**config.mk**
```make
export PLATFORM = ihp-sg13g2
export DESIGN_NAME = serial_adder_unit
export DESIGN_NICKNAME = d
export VERILOG_FILES = /design/src/rtl/serial_adder_unit.sv
export SDC_FILE = /design/constraint.sdc
export NUM_CORES = 1
export LEC_CHECK = 0
export BUFFER_PORTS_ARGS = -buffer_cell sg13g2_buf_2
export CAP_MARGIN = 40
export CORE_MARGIN = 18
export CORE_UTILIZATION = 40
export DETAILED_ROUTE_END_ITERATION = 7
export HOLD_SLACK_MARGIN = 0.06
export PLACE_DENSITY_LB_ADDON = 0.2
export SLEW_MARGIN = 5
export SYNTH_ARGS = -nofsm -noshare
export SYNTH_HDL_FRONTEND = slang
export SYNTH_SLANG_ARGS = --single-unit
```
**constraint.sdc**
```tcl
create_clock -name clk -period 1.15 [get_ports clk]
set_input_delay 0.2875 -clock clk [delete_from_list [all_inputs] [get_ports clk]]
set_output_delay 0.2875 -clock clk [all_outputs]
set_load 0.02 [all_outputs]
```
**src/rtl/serial_adder_unit.sv**
```systemverilog
// serial_adder_unit: bit-serial WIDTH-bit add/subtract built around one full adder.
module full_adder (
  input  logic a,
  input  logic b,
  input  logic ci,
  output logic s,
  output logic co
);
  assign s  = a ^ b ^ ci;
  assign co = (a & b) | (ci & (a ^ b));
endmodule

module serial_adder_unit #(
  parameter int WIDTH = 8
) (
  input  logic             clk,
  input  logic             rst,
  input  logic             start,
  input  logic [WIDTH-1:0] A,
  input  logic [WIDTH-1:0] B,
  input  logic             Sub,
  output logic             busy,
  output logic             done,
  output logic [WIDTH-1:0] S,
  output logic             Co,
  output logic             V
);
  localparam int CW = $clog2(WIDTH);
  typedef enum logic [1:0] {IDLE, RUN, DONE} state_t;
  state_t state, state_nxt;
  logic [WIDTH-1:0] a_sh, b_sh, s_r;
  logic [CW-1:0] cnt;
  logic carry, co_r, v_r, fa_s, fa_co, last;
  full_adder fa (.a(a_sh[0]), .b(b_sh[0]), .ci(carry), .s(fa_s), .co(fa_co));
  assign last = cnt == CW'(WIDTH - 1);
  always_comb begin
    state_nxt = state == IDLE ? (start ? RUN : IDLE) :
                state == RUN  ? (last ? DONE : RUN) : IDLE;
  end
  assign busy = state == RUN;
  assign done = state == DONE;
  assign S    = s_r;
  assign Co   = co_r;
  assign V    = v_r;
  // Co/V are latched on the final RUN edge so they are already valid while done is high.
  always_ff @(posedge clk) begin
    if (rst) begin
      state <= IDLE;
      a_sh  <= '0;
      b_sh  <= '0;
      s_r   <= '0;
      cnt   <= '0;
      carry <= 1'b0;
      co_r  <= 1'b0;
      v_r   <= 1'b0;
    end else begin
      state <= state_nxt;
      if (state == IDLE && start) begin
        a_sh  <= A;
        b_sh  <= Sub ? ~B : B;
        carry <= Sub;
        cnt   <= '0;
        co_r  <= 1'b0;
        v_r   <= 1'b0;
      end else if (state == RUN) begin
        s_r   <= {fa_s, s_r[WIDTH-1:1]};
        carry <= fa_co;
        a_sh  <= a_sh >> 1;
        b_sh  <= b_sh >> 1;
        cnt   <= cnt + 1'b1;
        if (last) begin
          co_r <= fa_co;
          v_r  <= carry ^ fa_co;
        end
      end
    end
  end
endmodule

```
Yosys cells after proc, flatten, opt, wreduce, memory -nomap -nowiden
Cells that the tools add are included.

operators by class
  muxes and demuxes = 11
  $add $sub $neg = 1
  bitwise gates (word level) = 8
  equal/unequal tests = 3
  reductions and logical operators = 6

operators with widths
  operator                                             number
  two-way mux 8 bit                                    5
  inverter 8 bit                                       1
  two-way mux 2 bit                                    3
  AND reduction 2 bit                                  2
  adder 3 x 1 -> 3 bit, second input constant          1
  equality test 3 bit, second input constant           1
  two-way mux 1 bit                                    3
  XOR 1 bit                                            3
  AND 1 bit                                            2
  equality test 2 x 1 -> 1 bit, second input constant  1
  equality test 2 bit, second input constant           1
  logical NOT 2 bit                                    1
  nonzero test 2 bit                                   1
  OR reduction 2 bit                                   1
  logical AND 1 bit                                    1
  inverter 1 bit                                       1
  bitwise OR 1 bit                                     1

word-level totals
  output and inout port bits = 12
  register bits after elaboration = 32

Depth between registers and ports, before layout
Gate-level depths: netlist of run 1.

  depth in word-level cells = 5
  mapped depth = 6
  depth with buffers taken out = 5

Modules after synthesis
From an unflattened synthesis of run 1, not the netlist that was laid out.

unflattened totals
  cells, all modules = 172
  area, all modules = 2,951.7 um^2

modules (own cells, without submodules)
  module             cells an instance  times used  area each (um^2)
  serial_adder_unit  167                1           2,899.0
  full_adder         5                  1           52.6

Worst setup path before layout of run 1
OpenSTA, ideal clock, no wires.

  path type = input port to flip-flop
  start point = input port start
  end point = register a_sh[4]
  setup time = 123 ps
  arrival time = 747 ps
  cell stages on the path = 6
  setup slack = 280 ps
  cells stage by stage = buf_8 > nor2_1 > nor2_2 > buf_8 > o21ai_1 > a21oi_1

between the ends
  longest elaborated chain between the ends = 2

ends and longest elaborated chain
  item                                                     RTL line  RTL
  start, declared                                          18        input logic start,
  logical AND 1 bit (*)                                    58        if (state == IDLE && start) begin
  two-way mux 8 bit or nonzero test 2 bit (tied branches)  -
  end signal, assigned                                     68        a_sh <= a_sh >> 1;
  end, declared                                            31        logic [WIDTH-1:0] a_sh, b_sh, s_r;

Mark *: on every way between the ends. The rest lies on a longest branch, timed or not.
A chain may end at the register's enable or synchronous reset.

Worst setup path in the final report of run 1
  start point = register state[1]
  end point = output port busy

between the ends
  longest elaborated chain between the ends = 1

ends and longest elaborated chain
  item                          RTL line  RTL
  start, declared               30        state_t state, state_nxt;
  start signal, assigned        57        state <= state_nxt;
  equality test 2 x 1 -> 1 bit  40        assign busy = state == RUN;
  end, declared                 22        output logic busy,

Every way passes these cells.

==> impl_metrics.toml, run 1 <==
[clock_tree]
cts_resized = 0
cts_tree = "done"
clock-sinks = 32
postCtsHoldBufs = 0
cts_inserted_buffers = 9
cts_root_buf = "buf_4"
clk_pin_slew_ns = 0.04
h-tree-depth = 3
insertion_delay_ns = 0.22
clk_path_buf_depth = 2

[power_and_ir_drop]
p_leak_nw = 241
power.total_mw = 2.36
p_per_area_mw_per_mm2 = 651
p_seq_frac = 0.680
internal_power_mw = 1.96
swShare = 0.171
comb_power_share = 0.095
ir_worst_vdd_uv = 3230
clockPowerShare = 0.225
power_switching_mw = 0.405

[placement]
io_buffers = 31
gp_congestion = 0.473
dp_hpwl_mm = 3.90
pre_cts_ws_ns = 0.139
dp.cells = 243
place_area_mm2 = 0.00349

[finish]
syn2layout_area_growth_pct = 19.3
final_nets = 275
layout-drive-gt1-share = 0.202
fin_area_mm2 = 0.00363
finalNonFillerCells = 253
antenna_cells = 0
fin_util = 0.502

[die]
die-area_mm2 = 0.0152
rows = 22
start_util = 0.421
core_area_mm2 = 0.00722
io_pins = 32
die_w_um = 123
die_h_um = 123
tapCellCount = 0

[sta]
slew_violations = 0
drv_fanout = 0
rsz0062_at_grt = "false"
setup_tns_ns = 0
min_period_ns = 1.07
tightest_slew_ns = 0.161
setup_ws_ns = 0.0768
skew_ns = 0.00297
hold_slack_ns = 0.241
slew_headroom = 0.936
finalSetupViolCount = 0
max_freq_mhz = 932
fin_crit_sh = 0.933
hold_violations = 0

[setup_path]
rr_endpoint = "b_sh[6]$_SDFFE_PP0P_"
critPathLaunch = "state[1]$_SDFF_PP0_"
cp-start-kind = "flop"
arrival_ns = 0.79
reg2reg_depth = 5
worstPathRequired_ns = 0.86
r2r_slack_ns = 0.15
cp_slowest_stage_delay_ns = 0.22
cp-endpoint = "busy"
end_kind = "primary output"
r2r_start = "state[1]$_SDFF_PP0_"
crit_slowest_cell = "dfrbpq_1"
worstPathMaxFanout = 8
critical_path_class = "flop to primary output"
crit_chain = "nand2b_1 -> inv_2 -> buf_2"

[synthesis]
ys.warnings.count = 1
ys.flop_type = "dfrbpq_1"
yosys-top-cells-count = "dfrbpq_1 (32), a21oi_1 (24), o21ai_1 (22), nand2_1 (18), nand3_1 (16)"
syn_inst = 178
synth.largest_area_cell = "dfrbpq_1"
ys_types = 27
syn_area_mm2 = 0.00304
synth_seq_cells = 32
syn_avg_cell_area_um2 = 17.1
synth_top_area_share = 0.516
synth_area_leaders = "dfrbpq_1 (52%), a21oi_1 (7.2%), o21ai_1 (6.6%)"
yosysMostFrequentCell = "dfrbpq_1"
ys_seq_area_frac = 0.516

[run]
max_cap_viol_count = 0

[detailed_routing]
ant_nets = 0
routed_wl_mm = 4.99
drt_iter0_markers = 51
vias_per_cell = 5.27
drc = 0
dr.pass1.iters = 4
via_count = 1334
routedWlPerCell_um = 19.7

[global_route]
grt_antenna_before_repair = 0
grt_max_degree = 9
grt_pass1_wl_mm = 8.07
grt_pass1_vias = 1369
grtUsageTotal = 0.0480
grt_overflow = 0

[status]
status = "finished, final reports clean"

[min_path]
hold_path.class = "input pin to flop"
cell families after synthesis:
group / synth area share
AO/OA/AOI/OAI: 0.144
XOR/XNOR: 0.0621
buffers and inverters: 0.0633
flip-flops: 0.516
multiplexers: 0.0119
other: 0.00239
AND/OR/NAND/NOR: 0.200
final cells by class:
cell class / instances / area, um^2
fillers: 423 / 3600
clock buffers: 9 / 131
multi-input cells: 131 / 1270
repair buffers: 47 / 412
inverters: 2 / 12.7
tie cells: 32 / 232
flip-flops and latches: 32 / 1570
per-layer routing:
metal | up-vias | wire length [um] | global-route usage
Metal4 | 0 | 54 | 0
Metal1 | 757 | - | -
Metal3 | 12 | 2250 | 0.0776
Metal2 | 565 | 2680 | 0.119
Metal5 | - | 0 | 0
worst min-delay path by stage:
| stage | start | to | cells past startpoint |
|---|---|---|---|
| final | rst | state[0]$_SDFF_PP0_ | 2 |
| after global routing | rst | state[0]$_SDFF_PP0_ | 2 |
| after CTS | rst | state[0]$_SDFF_PP0_ | 2 |
| after detailed placement | b_sh[2]$_SDFFE_PP0P_ | b_sh[2]$_SDFFE_PP0P_ | 2 |
| after global placement | b_sh[4]$_SDFFE_PP0P_ | b_sh[4]$_SDFFE_PP0P_ | 2 |
| after floorplan | b_sh[1]$_SDFFE_PP0P_ | b_sh[1]$_SDFFE_PP0P_ | 2 |
layout by cell type (no fill, tap or decap):
| master | instances |
|---|---|
| tiehi | 32 |
| mux2_1 | 2 |
| nand3b_1 | 1 |
| and2_2 | 1 |
| nand2_1 | 18 |
| nor2_2 | 2 |
| buf_1 | 11 |
| dfrbpq_1 | 32 |
| and2_1 | 4 |
| xnor2_1 | 12 |
| inv_1 | 1 |
| nor4_1 | 1 |
| o21ai_1 | 22 |
| inv_2 | 1 |
| nor3_1 | 3 |
| and3_1 | 7 |
| a22oi_1 | 2 |
| nor2_1 | 9 |
| a21oi_1 | 24 |
| buf_4 | 10 |
| nor2b_1 | 1 |
| or2_1 | 1 |
| buf_2 | 35 |
| nand2_2 | 2 |
| nand3_1 | 16 |
| nand2b_1 | 2 |
| xor2_1 | 1 |
state kept, by name (all words and copies together), names as in the netlist:
| register | cells |
|---|---|
| b_sh | 8 |
| state | 2 |
| Co | 1 |
| S | 8 |
| cnt | 3 |
| carry | 1 |
| V | 1 |
| a_sh | 8 |
worst max-delay path: cells and delay by family (launching register included):
family / cells / cell delay, ns
buf+inv: 2 / 0.22
simple gates: 1 / 0.13
flops: 1 / 0.22
power groups by stage:
| stage | logic, mW | clock network, mW | registers [mW] |
|---|---|---|---|
| after floorplan | 0.176 | 0 | 1.62 |
| after global placement | 0.221 | 0 | 1.62 |
| after detailed placement | 0.221 | 0 | 1.62 |
| after CTS | 0.224 | 0.547 | 1.61 |
| after global routing | 0.252 | 0.597 | 1.61 |
| final | 0.223 | 0.533 | 1.61 |
timing repair:
item                                    4_1_cts  5_1_grt
setup buffers                                 1        0
endpoints found under the setup margin        1        0
endpoints found under the hold margin         0        0
(Power assumes the default switching activity.)
==> run 2: changes to the inputs <==
--- a/config.mk
+++ b/config.mk
@@ -5,11 +5,13 @@
 export SDC_FILE = /design/constraint.sdc
 export NUM_CORES = 1
 export LEC_CHECK = 0
+export ABC_AREA = 1
 export BUFFER_PORTS_ARGS = -buffer_cell sg13g2_buf_2
 export CAP_MARGIN = 40
 export CORE_MARGIN = 18
 export CORE_UTILIZATION = 40
 export DETAILED_ROUTE_END_ITERATION = 7
+export GPL_TIMING_DRIVEN = 1
 export HOLD_SLACK_MARGIN = 0.06
 export PLACE_DENSITY_LB_ADDON = 0.2
 export SLEW_MARGIN = 5
==> constraint.sdc (replaced) <==
create_clock -name clk -period 1.13 [get_ports clk]
set_input_delay 0.2825 -clock clk [delete_from_list [all_inputs] [get_ports clk]]
set_output_delay 0.2825 -clock clk [all_outputs]
set_load 0.02 [all_outputs]
==> run 2 against run 1 <==
Compared with the run above: final cell count grew 14%; clock-buffer cell count unchanged; wire length is 2.4% higher; critical path depth rose by 2; largest power group unchanged; synthesized cell count grew 17%; critical endpoint unchanged; via count grew 4.6%.
==> impl_metrics.toml, run 2 <==
[sta]
setup_ws_ns = 0.0733
fin_crit_sh = 0.935
skew_ns = 0.00317
max_freq_mhz = 946
setup_tns_ns = 0
rsz0062_at_grt = "false"
slew_headroom = 0.927
finalSetupViolCount = 0
hold_slack_ns = 0.218
hold_violations = 0
min_period_ns = 1.06
tightest_slew_ns = 0.184
drv_fanout = 0
slew_violations = 0

[die]
die-area_mm2 = 0.0157
io_pins = 32
tapCellCount = 0
core_area_mm2 = 0.00772
start_util = 0.412
rows = 23
die_h_um = 125
die_w_um = 125

[synthesis]
ys.warnings.count = 1
syn_avg_cell_area_um2 = 15.2
syn_area_mm2 = 0.00318
syn_inst = 209
ys_seq_area_frac = 0.493
yosys-top-cells-count = "nand2_1 (46), dfrbpq_1 (32), inv_1 (22), o21ai_1 (20), a21oi_1 (19)"
ys_types = 24
synth_seq_cells = 32
synth_area_leaders = "dfrbpq_1 (49%), nand2_1 (10%), nand2_2 (5.8%)"
synth_top_area_share = 0.493
ys.flop_type = "dfrbpq_1"
yosysMostFrequentCell = "nand2_1"
synth.largest_area_cell = "dfrbpq_1"

[detailed_routing]
wl_metal4_um = 24
drc = 0
routed_wl_mm = 5.11
wl_metal2_mm = 2.90
wl_metal3_mm = 2.18
dr.pass1.iters = 4
drt_iter0_markers = 30
vias_per_cell = 4.85
routedWlPerCell_um = 17.7
ant_nets = 0
via_count = 1396

[run]
max_cap_viol_count = 0

[finish]
final_nets = 310
layout_common_cells = "nand2_1 (46), buf_2 (34), dfrbpq_1 (32), tiehi (32), inv_1 (22)"
antenna_cells = 0
fin_util = 0.501
layout-drive-gt1-share = 0.267
fin_area_mm2 = 0.00387
final_common_cell = "nand2_1"
finalNonFillerCells = 288
syn2layout_area_growth_pct = 21.7

[placement]
dp_hpwl_mm = 4.04
place_area_mm2 = 0.00372
io_buffers = 31
pre_cts_ws_ns = 0.0801
dp.cells = 279
gp_congestion = 0.487

[clock_tree]
h-tree-depth = 3
cts_tree = "done"
clock-sinks = 32
insertion_delay_ns = 0.22
clk_pin_slew_ns = 0.04
postCtsHoldBufs = 0
cts_setup_buffers = 0
cts_root_buf = "buf_4"
clk_path_buf_depth = 2
cts_inserted_buffers = 9

[power_and_ir_drop]
comb_power_share = 0.145
p_per_area_mw_per_mm2 = 669
power_switching_mw = 0.506
power.total_mw = 2.59
clockPowerShare = 0.211
p_leak_nw = 254
internal_power_mw = 2.08
swShare = 0.195
p_seq_frac = 0.644
ir_worst_vdd_uv = 3560

[setup_path]
worstPathRequired_ns = 0.85
arrival_ns = 0.77
cp-start-kind = "flop"
worstPathMaxFanout = 8
critical_path_class = "flop to primary output"
end_kind = "primary output"

[global_route]
grt_pass1_vias = 1478
grtUsageTotal = 0.0499
grt_max_degree = 9
grt_antenna_before_repair = 0
grt_overflow = 0
grt_pass1_wl_mm = 8.50

[min_path]
hold_path.class = "input pin to flop"

[status]
status = "finished, final reports clean"
[run 2: cell types whose count changed after synthesis, sizes merged, moves of 3 or more]
cell	previous run	this run
inv	2	25
and2	5	1
nand3	16	2
xor2	1	6
nand2	20	63
a21oi	24	27
and3	7	0
xnor2	12	3
[run 2: area by class of cell]
cell class / instances / area (um^2)
tie cells: 32 / 232
inverters: 25 / 149
fillers: 481 / 3850
flip-flops and latches: 32 / 1570
clock buffers: 9 / 131
repair buffers: 49 / 474
multi-input cells: 141 / 1320
[run 2: power groups by stage]
stage / clock network, mW / logic (mW) / registers [mW]
2_1_floorplan: 0 / 0.261 / 1.69
3_3_place_gp: 0 / 0.367 / 1.68
3_5_place_dp: 0 / 0.370 / 1.69
4_1_cts: 0.561 / 0.374 / 1.67
5_1_grt: 0.607 / 0.426 / 1.67
6_report: 0.548 / 0.375 / 1.67
[run 2: metal layers]
| metal | track usage | part of all wire |
|---|---|---|
| Metal5 | 0 | 0 |
| Metal4 | 0 | 0.0047 |
| Metal3 | 0.0754 | 0.43 |
| Metal2 | 0.131 | 0.57 |
[run 2: what timing repair did]
item,CTS,global route
setup endpoints to repair,1,1
resized for setup,2,2
pin swaps,0,0
[run 2: kinds of logic (layout without fill, tap and decap cells)]
kind of cell	after synthesis	count (layout)	synth area share
buffers and inverters	35	83	0.0907
flip-flops	32	32	0.493
AO/OA/AOI/OAI	47	47	0.148
XOR/XNOR	9	9	0.0411
AND/OR/NAND/NOR	85	85	0.225
other	1	32	0.00228
[run 2: final timing paths]
check	slack (ns)	depth (start not counted)	start	endpoint
worst max-delay path	0.07	5	state[1]$_SDFF_PP0_	busy
worst min-delay path	0.22	2	rst	a_sh[7]$_SDFFE_PP0P_
worst max register to register	0.16	8	state[1]$_SDFF_PP0_	b_sh[4]$_SDFFE_PP0P_
worst min register to register	0.30	2	a_sh[7]$_SDFFE_PP0P_	a_sh[7]$_SDFFE_PP0P_
[run 2: worst max-delay path: stages, from the launching register on]
cell	delay [ns]
dfrbpq_1	0.19
inv_1	0.07
nand2_2	0.07
inv_4	0.05
buf_8	0.08
buf_2	0.09
